<file path="src/rtl/shake_block_assembler.sv">
// shake_block_assembler
// Packs a stream of 64-bit message words (MSB-first) into 1088-bit SHAKE256
// rate blocks for the downstream pad stage.
//
// Ports:
//   clk, rst_n           clock (rising edge), asynchronous active-low reset
//   in_valid/in_ready    input word handshake
//   in_data              message word, first message bit at in_data[W-1]
//   in_last              final message word
//   in_bits              valid MSB-aligned bits in the final word (0..64, >64 clamps)
//   out_valid/out_ready  output block handshake
//   out_block            packed block, word k at [RATE-1-W*k -: W]
//   out_length           valid message bits in out_block, counted from the MSB
//   out_last             final block of the message
module shake_block_assembler #(
  parameter int unsigned RATE  = 1088,
  parameter int unsigned W     = 64,
  parameter int unsigned WORDS = 17,
  parameter int unsigned LW    = 11
) (
  input  logic            clk,
  input  logic            rst_n,
  input  logic            in_valid,
  output logic            in_ready,
  input  logic [W-1:0]    in_data,
  input  logic            in_last,
  input  logic [6:0]      in_bits,
  output logic            out_valid,
  input  logic            out_ready,
  output logic [RATE-1:0] out_block,
  output logic [LW-1:0]   out_length,
  output logic            out_last
);

  localparam int unsigned CntW = $clog2(WORDS);

  typedef enum logic [1:0] {StFill, StEmit, StEmitExtra} state_e;

  state_e            state_q, state_d;
  logic [CntW-1:0]   cnt_q, cnt_d;
  logic [RATE-1:0]   block_q, block_d;
  logic [LW-1:0]     len_q, len_d;
  logic              last_q, last_d;

  logic [6:0]        bits_c;
  logic [W-1:0]      mask_c;
  logic [W-1:0]      word_c;
  logic [LW-1:0]     len_c;

  always_comb begin
    state_d = state_q;
    cnt_d   = cnt_q;
    block_d = block_q;
    len_d   = len_q;
    last_d  = last_q;

    bits_c = (in_bits > 7'(W)) ? 7'(W) : in_bits;
    // Keep the top bits_c bits of the final word, zero the rest.
    mask_c = (bits_c >= 7'(W)) ? '1 : ~({W{1'b1}} >> bits_c);
    word_c = in_last ? (in_data & mask_c) : in_data;
    len_c  = LW'(cnt_q) * LW'(W) + LW'(bits_c);

    unique case (state_q)
      StFill: begin
        if (in_valid) begin
          for (int unsigned k = 0; k < WORDS; k++) begin
            if (cnt_q == CntW'(k)) block_d[RATE-1-W*k -: W] = word_c;
          end
          cnt_d = cnt_q + 1'b1;
          if (in_last) begin
            if (len_c == LW'(RATE)) begin
              // Exactly full final block: pad needs a separate empty last block.
              state_d = StEmitExtra;
              len_d   = LW'(RATE);
              last_d  = 1'b0;
            end else begin
              state_d = StEmit;
              len_d   = len_c;
              last_d  = 1'b1;
            end
          end else if (cnt_q == CntW'(WORDS - 1)) begin
            state_d = StEmit;
            len_d   = LW'(RATE);
            last_d  = 1'b0;
            cnt_d   = '0;
          end
        end
      end
      StEmit: begin
        if (out_ready) begin
          state_d = StFill;
          block_d = '0;
          cnt_d   = '0;
          len_d   = '0;
          last_d  = 1'b0;
        end
      end
      StEmitExtra: begin
        if (out_ready) begin
          state_d = StEmit;
          block_d = '0;
          len_d   = '0;
          last_d  = 1'b1;
        end
      end
      default: state_d = StFill;
    endcase
  end

  always_ff @(posedge clk or negedge rst_n) begin
    if (!rst_n) begin
      state_q <= StFill;
      cnt_q   <= '0;
      block_q <= '0;
      len_q   <= '0;
      last_q  <= 1'b0;
    end else begin
      state_q <= state_d;
      cnt_q   <= cnt_d;
      block_q <= block_d;
      len_q   <= len_d;
      last_q  <= last_d;
    end
  end

  assign in_ready   = (state_q == StFill);
  assign out_valid  = (state_q != StFill);
  assign out_block  = block_q;
  assign out_length = len_q;
  assign out_last   = last_q;

endmodule

</file>
<file path="config.mk">
export PLATFORM = ihp-sg13g2
export DESIGN_NAME = shake_block_assembler
export DESIGN_NICKNAME = d
export VERILOG_FILES = /design/src/rtl/shake_block_assembler.sv
export SDC_FILE = /design/constraint.sdc
export NUM_CORES = 1
export LEC_CHECK = 0
export BUFFER_PORTS_ARGS = -buffer_cell sg13g2_buf_2
export CAP_MARGIN = 20
export CORE_MARGIN = 30
export CORE_UTILIZATION = 58
export DETAILED_ROUTE_END_ITERATION = 10
export GPL_TIMING_DRIVEN = 0
export PLACE_DENSITY = 0.86
export SYNTH_ARGS = -nofsm -noshare
export SYNTH_HDL_FRONTEND = slang
export SYNTH_SLANG_ARGS = --single-unit
</file>
<file path="constraint.sdc">
create_clock -name clk -period 2.24 [get_ports clk]
set_input_delay 0.336 -clock clk [delete_from_list [all_inputs] [get_ports clk]]
set_output_delay 0.336 -clock clk [all_outputs]
set_load 0.005 [all_outputs]
</file>
# ---- After elaboration in Yosys (flattened, before gate mapping)
# Index checks and enable logic that the tools add are counted.
dict set report word_totals {
  word_cells 145
  output_inout_bits 1102
  reg_bits 1107
}
dict set report op_classes {
  muxes 48
  n_bitwise 2
  addsub 2
  order_cmp 2
  eq_ne 41
  reduce_logical 28
  n_shift 1
}
# op count
set ops {}
lappend ops {{1088-bit two-way mux} 2}
lappend ops {{1088-bit one-hot mux with 2 select lines} 1}
lappend ops {{64-bit two-way mux} 19}
lappend ops {{4-bit AND reduction} 19}
lappend ops {{64-bit AND} 1}
lappend ops {{64-bit NOT} 1}
lappend ops {{64-bit by 7-bit right shift with 64-bit output (first input constant)} 1}
lappend ops {{11-bit two-way mux} 5}
lappend ops {{5-bit by 4-bit == test with 1-bit output (second input constant)} 8}
lappend ops {{2-bit by 1-bit != test with 1-bit output (second input constant)} 18}
lappend ops {{11-bit one-hot mux with 2 select lines} 1}
lappend ops {{5-bit by 3-bit == test with 1-bit output (second input constant)} 4}
lappend ops {{5-bit two-way mux} 4}
lappend ops {{2-bit two-way mux} 6}
lappend ops {{11-bit by 7-bit adder with 11-bit output} 1}
lappend ops {{11-bit == test (second input constant)} 1}
lappend ops {{5-bit by 2-bit == test with 1-bit output (second input constant)} 2}
lappend ops {{5-bit one-hot mux with 2 select lines} 1}
lappend ops {{7-bit >= comparator (second input constant)} 1}
lappend ops {{7-bit > comparator (second input constant)} 1}
lappend ops {{7-bit two-way mux} 1}
lappend ops {{1-bit two-way mux} 6}
lappend ops {{2-bit != test (second input constant)} 3}
lappend ops {{2-bit one-hot mux with 3 select lines} 1}
lappend ops {{14 further kinds} 16}

# ---- Logic depth before layout (Yosys ltp)
# Gate-level depths: netlist of run 1.
dict set report depth {
  ltp_word 10
  mapped_depth 11
  depth_no_buf 6
}

# ---- Worst setup path after synthesis of run 1
# OpenSTA, ideal clock, no wires.
dict set report synth_path {
  path_type {input port to flip-flop}
  from {in out_ready}
  to {reg block_q[954], in the netlist out_block[954]}
  path_buffers 6
  required_ps 2113
  arrival_time_ps 1231
  path_stages 11
  path_slack_ps 882
  cell_sequence {buf_2 mux2_1 mux2_1 buf_8 buf_8 o21ai_1 buf_4 buf_8 buf_8 nand2_1 o21ai_1}
}
dict set report synth_via {
  elab_chain_cells 2
}
# item line_no
set synth_lines {}
lappend synth_lines {{from (decl)} 29} ;# input logic out_ready,
lappend synth_lines {{2-bit by 1-bit != test with 1-bit output (no source line)} -}
lappend synth_lines {{4-bit AND reduction (no source line)} -}
lappend synth_lines {{to (signal assigned)} 120} ;# block_q <= block_d;
lappend synth_lines {{to (decl)} 41} ;# logic [RATE-1:0] block_q, block_d;
# Every way passes these cells.
# A chain may end at the register's enable or synchronous reset.

# ---- Final worst setup path of run 1
dict set report layout_path {
  from {reg state_q[1]}
  to {reg block_q[693], in the netlist out_block[693]}
}
dict set report layout_via {
  elab_chain_cells 4
  word_cells_on_any_way 10
}
# item line_no
set layout_lines {}
lappend layout_lines {{from (decl)} 39} ;# state_e state_q, state_d;
lappend layout_lines {{from (signal assigned)} 112} ;# state_q <= StFill;
lappend layout_lines {{from (signal assigned)} 118} ;# state_q <= state_d;
lappend layout_lines {{2-bit == test or 2-bit by 1-bit == test with 1-bit output (tied branches)} 63} ;# unique case (state_q)
lappend layout_lines {{2-bit OR reduction (no source line)} -}
lappend layout_lines {{2-bit by 1-bit != test with 1-bit output (no source line) or 2-bit nonzero test (tied branches)} -}
lappend layout_lines {{4-bit AND reduction (no source line)} -}
# Parallel ways exist; a longest one is shown, timed or not.

==> impl_results.md, run 1 <==
* Pwr per Cell Area at 771 nW/um2
* Clock Latency Late Sink at 430 ps
* Metal2 Wirelength at 138 mm
* Area growth syn-to-layout at 28.9%
* Fmax at 455 MHz
* WL/cell at 56.0 um
* Root Driver: buf_16
* GRT Util Overall at 0.215
* Syn Inst Count at 4042
* Simple-gate share of the synthesized area at 0.119
* Share of the clock period used by the worst path at 0.981
* GRT overflow at 0
* Routed wire length at 333 mm
* Hold Violations, Final at 0
* Crit path required time at 2520 ps
* CP max stage cell: buf_1
* Final setup violation count at 0
* DR WL Metal3 at 139 mm
* Gpl congestion at 0.636
* Maximum VDD drop at 17.3 mV
* CP cell instances: buf_8 > buf_2 > mux2_1 > mux2_1 > buf_8 > buf_8 > buf_1 > o21ai_1 > buf_2 > buf_8 > buf_4 > buf_8 > buf_1 > nand2_1 > o21ai_1
* Crit-path max FO at 8
* Initial antenna violation count at 0
* Max-fanout violation count at 1
* Fill cells at 4971
* Clock period minus final worst setup slack at 2200 ps
* Die height at 436 um
* Die area at 190000 um2
* Largest net degree at the start of global routing at 17
* Hold Crit Class: primary input to flop
* Sequential area share after synthesis at 0.661
* Switch Pwr at 0.0229 W
* Compound-Gate Fraction of Synth Area at 0.131
* Fraction of layout cells with a size suffix above 1 at 0.312
* Largest family of logic cells by synthesized area: compound AO/OA/AOI/OAI gates
* I/O pin count at 1178
* Status: finished, violations left
* Final antenna-violating net count at 0
* Final nets at 6012
* Clock skew at 45.0 ps
* Detailed Place HPWL at 253 mm
* Switching Fraction at 0.281
* Core ar. at 141000 um2
* DR WL Metal4 at 50.5 mm
* Synth cell types at 35
* Critical path type: flop to flop
* Drt pass-1 iters at 7
* Number of global-route vias before repair at 41700
* CTS sink count at 1107
* Drt drc at 0
* H-tree levels at 5
* Failing checks: fanout limit
* Clk slew on worst S/H paths at 20 ps
* IO Port Bufs at 1169
* Deepest clock path buffer count at 4
* Post-synthesis cell area at 82100 um2
* Leak at 3290 nW
* ANT cells at 0
* Vias at 45600
* XOR/XNOR Fraction of Synth Area at 0.000884
* Critical path launch point type: flop
* First-pass GRT wire length at 437 mm
* Number of buffers created by CTS at 188
* N_taps at 0
* CP endpoint kind: flop
* Synth Area per Inst at 20.3 um2
* Die W at 436 um
* CTS tree: built
* Unrepaired setup endpoints after global routing: no
* Mux cell area share after synthesis at 0.000442
* Max stage delay on crit path at 230 ps
* YS warnings at 1
* Post-DP Area at 96500 um2
* Worst EP arrival at 2470 ps
* Clock power frac at 0.239
* Post-CTS Hold Fix Bufs at 0
* Syn_nets at 4118
* Initial core utilization at 0.583
* Slew @ Worst Pin at 461 ps
* Max-Cap Viols at 0
* Combinational power share at 0.257
* Row cnt at 99
* Flop pwr share at 0.504
* Seq cells post-synth at 1107
* Tot Pwr at 0.0815 W
* Detailed Route Iter0 Violations at 5559
* Pins Over Slew Limit at 0
* Internal at 0.0586 W
* Normalized max-slew margin at 0.816
* CP most frequent cell: buf_8
* Final Cell Area at 106000 um2
* Drt via density at 7.68
power groups by stage:
stage	clock [W]	sequential [W]	combinational, W
global route	0.0199	0.0413	0.0220
global placement	0	0.0418	0.0182
finish	0.0195	0.0411	0.0209
detailed placement	0	0.0406	0.0199
floorplan	0	0.0403	0.00659
CTS	0.0192	0.0408	0.0206
state kept, by name (all words and copies together), names as in the netlist:
signal / flops
cnt_q: 5
out_block: 1088
out_last: 1
out_length: 11
state_q: 2
worst max-delay path: cells and delay by family, from the launching register on:
kind | cells | cell delay (ps)
AOI/OAI and AO/OA | 2 | 140
buffers and inverters | 10 | 1300
DFF | 1 | 190
muxes | 2 | 320
and+or+nand+nor | 1 | 130
routing by layer:
metal / part of all wire / GRT usage
Metal3: 0.42 / 0.325
Metal2: 0.41 / 0.480
Metal4: 0.15 / 0.0704
Metal5: 0.016 / 0.00727
worst paths after layout:
path                            slack (ps)  depth (start not counted)      startpoint              to
worst max-delay path                    40                         15      state_q[1]  out_block[693]
worst min-delay path                   180                          3      in_bits[0]   out_length[0]
worst max register to register          40                         15      state_q[1]  out_block[693]
worst min register to register         280                          2  out_block[435]  out_block[435]
max in group asynchronous              240                          8           rst_n  out_block[318]
min in group asynchronous              760                          3           rst_n  out_block[242]
metrics by stage:
stage | cells | util | setup slack, ps | hold slack (ps) | TNS (ps)
CTS | 5945 | 0.752 | 3.56 | 98.1 | 0
finish | 5946 | 0.752 | 42.8 | 181 | 0
global placement | 5211 | 0.659 | -11620 | 270 | -
global route | 5946 | 0.752 | 5.13 | 20.8 | 0
detailed placement | 5745 | 0.686 | -487 | 274 | -103060
floorplan | 4042 | - | 882 | 270 | 0
cells in the final DEF (no fill, tap or decap), types with 2 or more instances in the layout:
cell type / n
a22oi_1: 2
or2_1: 6
nand3b_1: 5
buf_4: 201
and2_1: 13
dfrbpq_1: 1107
mux2_1: 2
o21ai_1: 1158
and3_1: 2
buf_2: 1298
nand2_1: 1133
a21o_1: 9
nand2b_1: 19
nand2_2: 6
xnor2_1: 4
a21oi_1: 9
nand4_1: 5
nor2_1: 9
nor2b_1: 7
buf_1: 502
nand3_1: 72
inv_1: 9
buf_8: 141
nor3_1: 15
buf_16: 202
layout make-up:
class                   instances  area (um2)  share of cell area
plain buffers                 440        7120              0.0674
clock buffers                 200        9070              0.0858
inverters                      10        59.9            0.000566
multi-input cells            2485       20600               0.195
flip-flops and latches       1107       54200               0.513
repair buffers               1704       14600               0.138
cell families after synthesis:
logic type / Yosys count
buffers and inverters: 450
xor gates and xnor gates: 5
muxes: 2
AOI/OAI and AO/OA: 1180
and+or+nand+nor: 1298
DFF: 1107
timing repair:
action,4_1_cts,5_1_grt
setup endpoints to repair,548,178
endpoints found under the hold margin,0,0
setup buffers,0,0
resized for setup,40,14
cells in the mapped netlist, drive strengths merged:
| master | number | area share |
|---|---|---|
| dfrbpq | 1107 | 0.66 |
| and2 | 13 | 0.0014 |
| nor3 | 16 | 0.0019 |
| nand4 | 5 | 0.00066 |
| nor2b | 8 | 0.00093 |
| and3 | 2 | 0.00031 |
| nor4 | 2 | 0.00040 |
| nand2 | 1139 | 0.10 |
| a221oi | 1 | 0.00018 |
| a22oi | 2 | 0.00026 |
| a21o | 9 | 0.0014 |
| or2 | 6 | 0.00066 |
| buf | 440 | 0.087 |
| xnor2 | 4 | 0.00071 |
| mux2 | 2 | 0.00044 |
| a21oi | 10 | 0.0012 |
| inv | 10 | 0.00073 |
| nand3b | 5 | 0.00077 |
| xor2 | 1 | 0.00018 |
| nand3 | 72 | 0.0080 |
| nand2b | 20 | 0.0023 |
| o21ai | 1158 | 0.13 |
| nor2 | 10 | 0.00093 |
No activity file was read; power rests on OpenSTA's default activity.
==> run 2: changes to the inputs <==
--- a/config.mk
+++ b/config.mk
@@ -5,8 +5,9 @@
 export SDC_FILE = /design/constraint.sdc
 export NUM_CORES = 1
 export LEC_CHECK = 0
-export BUFFER_PORTS_ARGS = -buffer_cell sg13g2_buf_2
+export BUFFER_PORTS_ARGS = -buffer_cell sg13g2_buf_1
 export CAP_MARGIN = 20
+export CORE_ASPECT_RATIO = 1.4
 export CORE_MARGIN = 30
 export CORE_UTILIZATION = 58
 export DETAILED_ROUTE_END_ITERATION = 10
==> run 2 against run 1 <==
The flow still finishes with violations (fanout limit). Total power fell by 2.2%. Final area down 1.9%. Die area grew 0.33%. Via count grew 0.14%. Worst setup slack better by 15 ps. Hold slack worse by 28 ps. Critical path type unchanged. Highest routed layer unchanged.
==> impl_results.md, run 2 (synthesis gave the netlist of run 1 again) <==
* Top delay family on crit path: buffers and inverters (unchanged)
* CP endpoint kind: flop (unchanged)
* Die W at 378 um (was 436 um)
* GRT Util Overall at 0.215 (about the same)
* Fraction of layout cells with a size suffix above 1 at 0.121 (was 0.312)
* Number of buffers created by CTS at 188 (unchanged)
* Detailed Route Iter0 Violations at 6389 (was 5559)
* Clock period minus final worst setup slack at 2180 ps (was 2200 ps)
* DR WL Metal4 at 53.4 mm (was 50.5 mm)
* Failing checks: fanout limit (unchanged)
* Pwr per Cell Area at 768 nW/um2 (was 771 nW/um2)
* Hold path depth at 3 (unchanged)
* Combinational power share at 0.241 (was 0.257)
* Pre-CTS setup slack at -451 ps (was -487 ps)
* Core ar. at 140000 um2 (was 141000 um2)
* IO Port Bufs at 1169 (unchanged)
* Root Driver: buf_16 (unchanged)
* Worst EP arrival at 2460 ps (was 2470 ps)
* WL/cell at 55.2 um (was 56.0 um)
* Internal at 0.0571 W (was 0.0586 W)
* Unrepaired setup endpoints after global routing: no (unchanged)
* Die area at 191000 um2 (was 190000 um2)
* Drt pass-1 iters at 5 (was 7)
* Final setup violation count at 0 (unchanged)
* Critical path type: flop to flop (unchanged)
* Max-Cap Viols at 0 (unchanged)
* First-pass GRT wire length at 435 mm (was 437 mm)
* Number of global-route vias before repair at 41300 (was 41700)
* Commonest non-fill, non-tap cell in the layout: buf_1 (was buf_2)
* Initial antenna violation count at 1 (was 0)
* Fill cells at 5006 (was 4971)
* Switching Fraction at 0.283 (was 0.281)
* Gpl congestion at 0.636 (unchanged)
* Largest net degree at the start of global routing at 17 (unchanged)
* Fmax at 458 MHz (was 455 MHz)
* Row cnt at 117 (was 99)
* Area growth syn-to-layout at 26.4% (was 28.9%)
* Maximum VDD drop at 8.98 mV (was 17.3 mV)
* Max-fanout violation count at 1 (unchanged)
* Clock power frac at 0.244 (was 0.239)
* Crit-path max FO at 8 (unchanged)
* Final Cell Area at 104000 um2 (was 106000 um2)
* Max stage delay on crit path at 250 ps (was 230 ps)
* Flop pwr share at 0.515 (was 0.504)
* Vias at 45700 (was 45600)
* Buf/Inv on CP at 10 (unchanged)
* CP max stage cell: buf_1 (unchanged)
* Commonest non-fill, non-tap cells in the layout: buf_1 (1642), o21ai_1 (1158), nand2_1 (1133) (was buf_2 (1298), o21ai_1 (1158), nand2_1 (1133))
* Leak at 3310 nW (was 3290 nW)
* Hold Crit Class: primary input to flop (unchanged)
* Critical path launch point type: flop (unchanged)
* I/O pin count at 1178 (unchanged)
* Final antenna-violating net count at 0 (unchanged)
* Clock Latency Late Sink at 420 ps (was 430 ps)
* Post-CTS Hold Fix Bufs at 0 (unchanged)
* Post-CTS Setup Inserts at 0 (unchanged)
* Clock skew at 22.3 ps (was 45.0 ps)
* Drt via density at 7.68 (about the same)
* Clk slew on worst S/H paths at 30 ps (was 20 ps)
* Routed wire length at 329 mm (was 333 mm)
* Deepest clock path buffer count at 4 (unchanged)
* Pins Over Slew Limit at 0 (unchanged)
* CTS tree: built (unchanged)
* Post-DP Area at 94500 um2 (was 96500 um2)
* Final setup margin at 57.5 ps (was 42.8 ps)
* Initial core utilization at 0.585 (was 0.583)
* Drt drc at 0 (unchanged)
* Crit path depth at 14 (was 15)
* N_taps at 0 (unchanged)
* Final nets at 6017 (was 6012)
* Metal2 Wirelength at 141 mm (was 138 mm)
* CP most frequent cell: buf_8 (unchanged)
* Detailed Place HPWL at 254 mm (was 253 mm)
* DR WL Metal3 at 132 mm (was 139 mm)
* Max FFs per register at 1088 (unchanged)
* Hold Violations, Final at 0 (unchanged)
* Normalized max-slew margin at 0.810 (was 0.816)
* CTS sink count at 1107 (unchanged)
* Switch Pwr at 0.0226 W (was 0.0229 W)
* Die height at 505 um (was 436 um)
* Slew @ Worst Pin at 477 ps (was 461 ps)
* Crit path required time at 2510 ps (was 2520 ps)
* GRT overflow at 0 (unchanged)
* H-tree levels at 5 (unchanged)
* CP cell instances: buf_8 > buf_1 > mux2_1 > mux2_1 > buf_8 > buf_8 > buf_2 > o21ai_1 > buf_2 > buf_8 > buf_2 > buf_4 > buf_1 > o21ai_1 (was buf_8 > buf_2 > mux2_1 > mux2_1 > buf_8 > buf_8 > buf_1 > o21ai_1 > buf_2 > buf_8 > buf_4 > buf_8 > buf_1 > nand2_1 > o21ai_1)
* Worst r2r path cells at 14 (was 15)
* Share of the clock period used by the worst path at 0.974 (was 0.981)
* Status: finished, violations left (unchanged)
## run 2: cell types whose count changed in the layout (fill, tap and decap cells not counted)
cell / change
antennanp: +1
buf_1: +1140
buf_2: -1136
buf_4: +1
## run 2: repair_timing
action,in CTS,in global routing
resized for setup,34,55
hold endpoints to repair,0,0
setup endpoints to repair,513,466
cloned,0,0
## run 2: stage by stage
stage          hold slack (ps)  power (W)  std cells  setup TNS [ps]  utilization
2_1_floorplan              270     0.0469       4042               0            -
3_3_place_gp               269     0.0594       5211               -        0.645
3_5_place_dp               274     0.0590       5751         -114860        0.673
4_1_cts                   73.1     0.0789       5951               0        0.738
5_1_grt                   65.4     0.0816       5952               0        0.739
6_report                   153     0.0797       5952               0        0.739
## run 2: area by class of cell
type / count / area [um2] / share of cell area
Sequential cell: 1107 / 54200 / 0.523
Inverter: 10 / 59.9 / 0.000577
Clock buffer: 200 / 9070 / 0.0874
Buffer: 440 / 7120 / 0.0687
Multi-Input combinational cell: 2485 / 20600 / 0.199
Timing Repair Buffer: 1709 / 12600 / 0.122
Antenna cell: 1 / 5.44 / 0.0000525
## run 2: final timing paths
path | startpoint | to | slack [ps]
setup / recovery | state_q[1] | out_block[562] | 60
hold / removal | in_bits[0] | out_length[0] | 150
setup reg to reg | state_q[1] | out_block[562] | 60
hold reg to reg | out_block[939] | out_block[939] | 280
max in group asynchronous | rst_n | out_block[1050] | 650
min in group asynchronous | rst_n | out_block[295] | 700
## run 2: power groups by stage
stage               Clock [W]  Sequential (W)  Combinational (W)
floorplan                   0          0.0403            0.00659
global placement            0          0.0428             0.0166
detailed placement          0          0.0407             0.0182
CTS                    0.0192          0.0408             0.0189
global route           0.0199          0.0414             0.0203
finish                 0.0195          0.0411             0.0192
## run 2: worst reg2reg max path: stages, from the launching register on
cell	delay, ps
dfrbpq_1	190
buf_8	80
buf_1	150
mux2_1	200
mux2_1	130
buf_8	100
buf_8	80
buf_2	120
o21ai_1	60
buf_2	120
buf_8	90
buf_2	190
buf_4	180
buf_1	250
o21ai_1	130
## run 2: per-layer routing
metal   share of wire  GRT usage  vias to the layer above
Metal3           0.40      0.305                     4646
Metal1              -          -                    18100
Metal5         0.0089    0.00376                        -
Metal2           0.43      0.505                    22700
Metal4           0.16     0.0695                      219
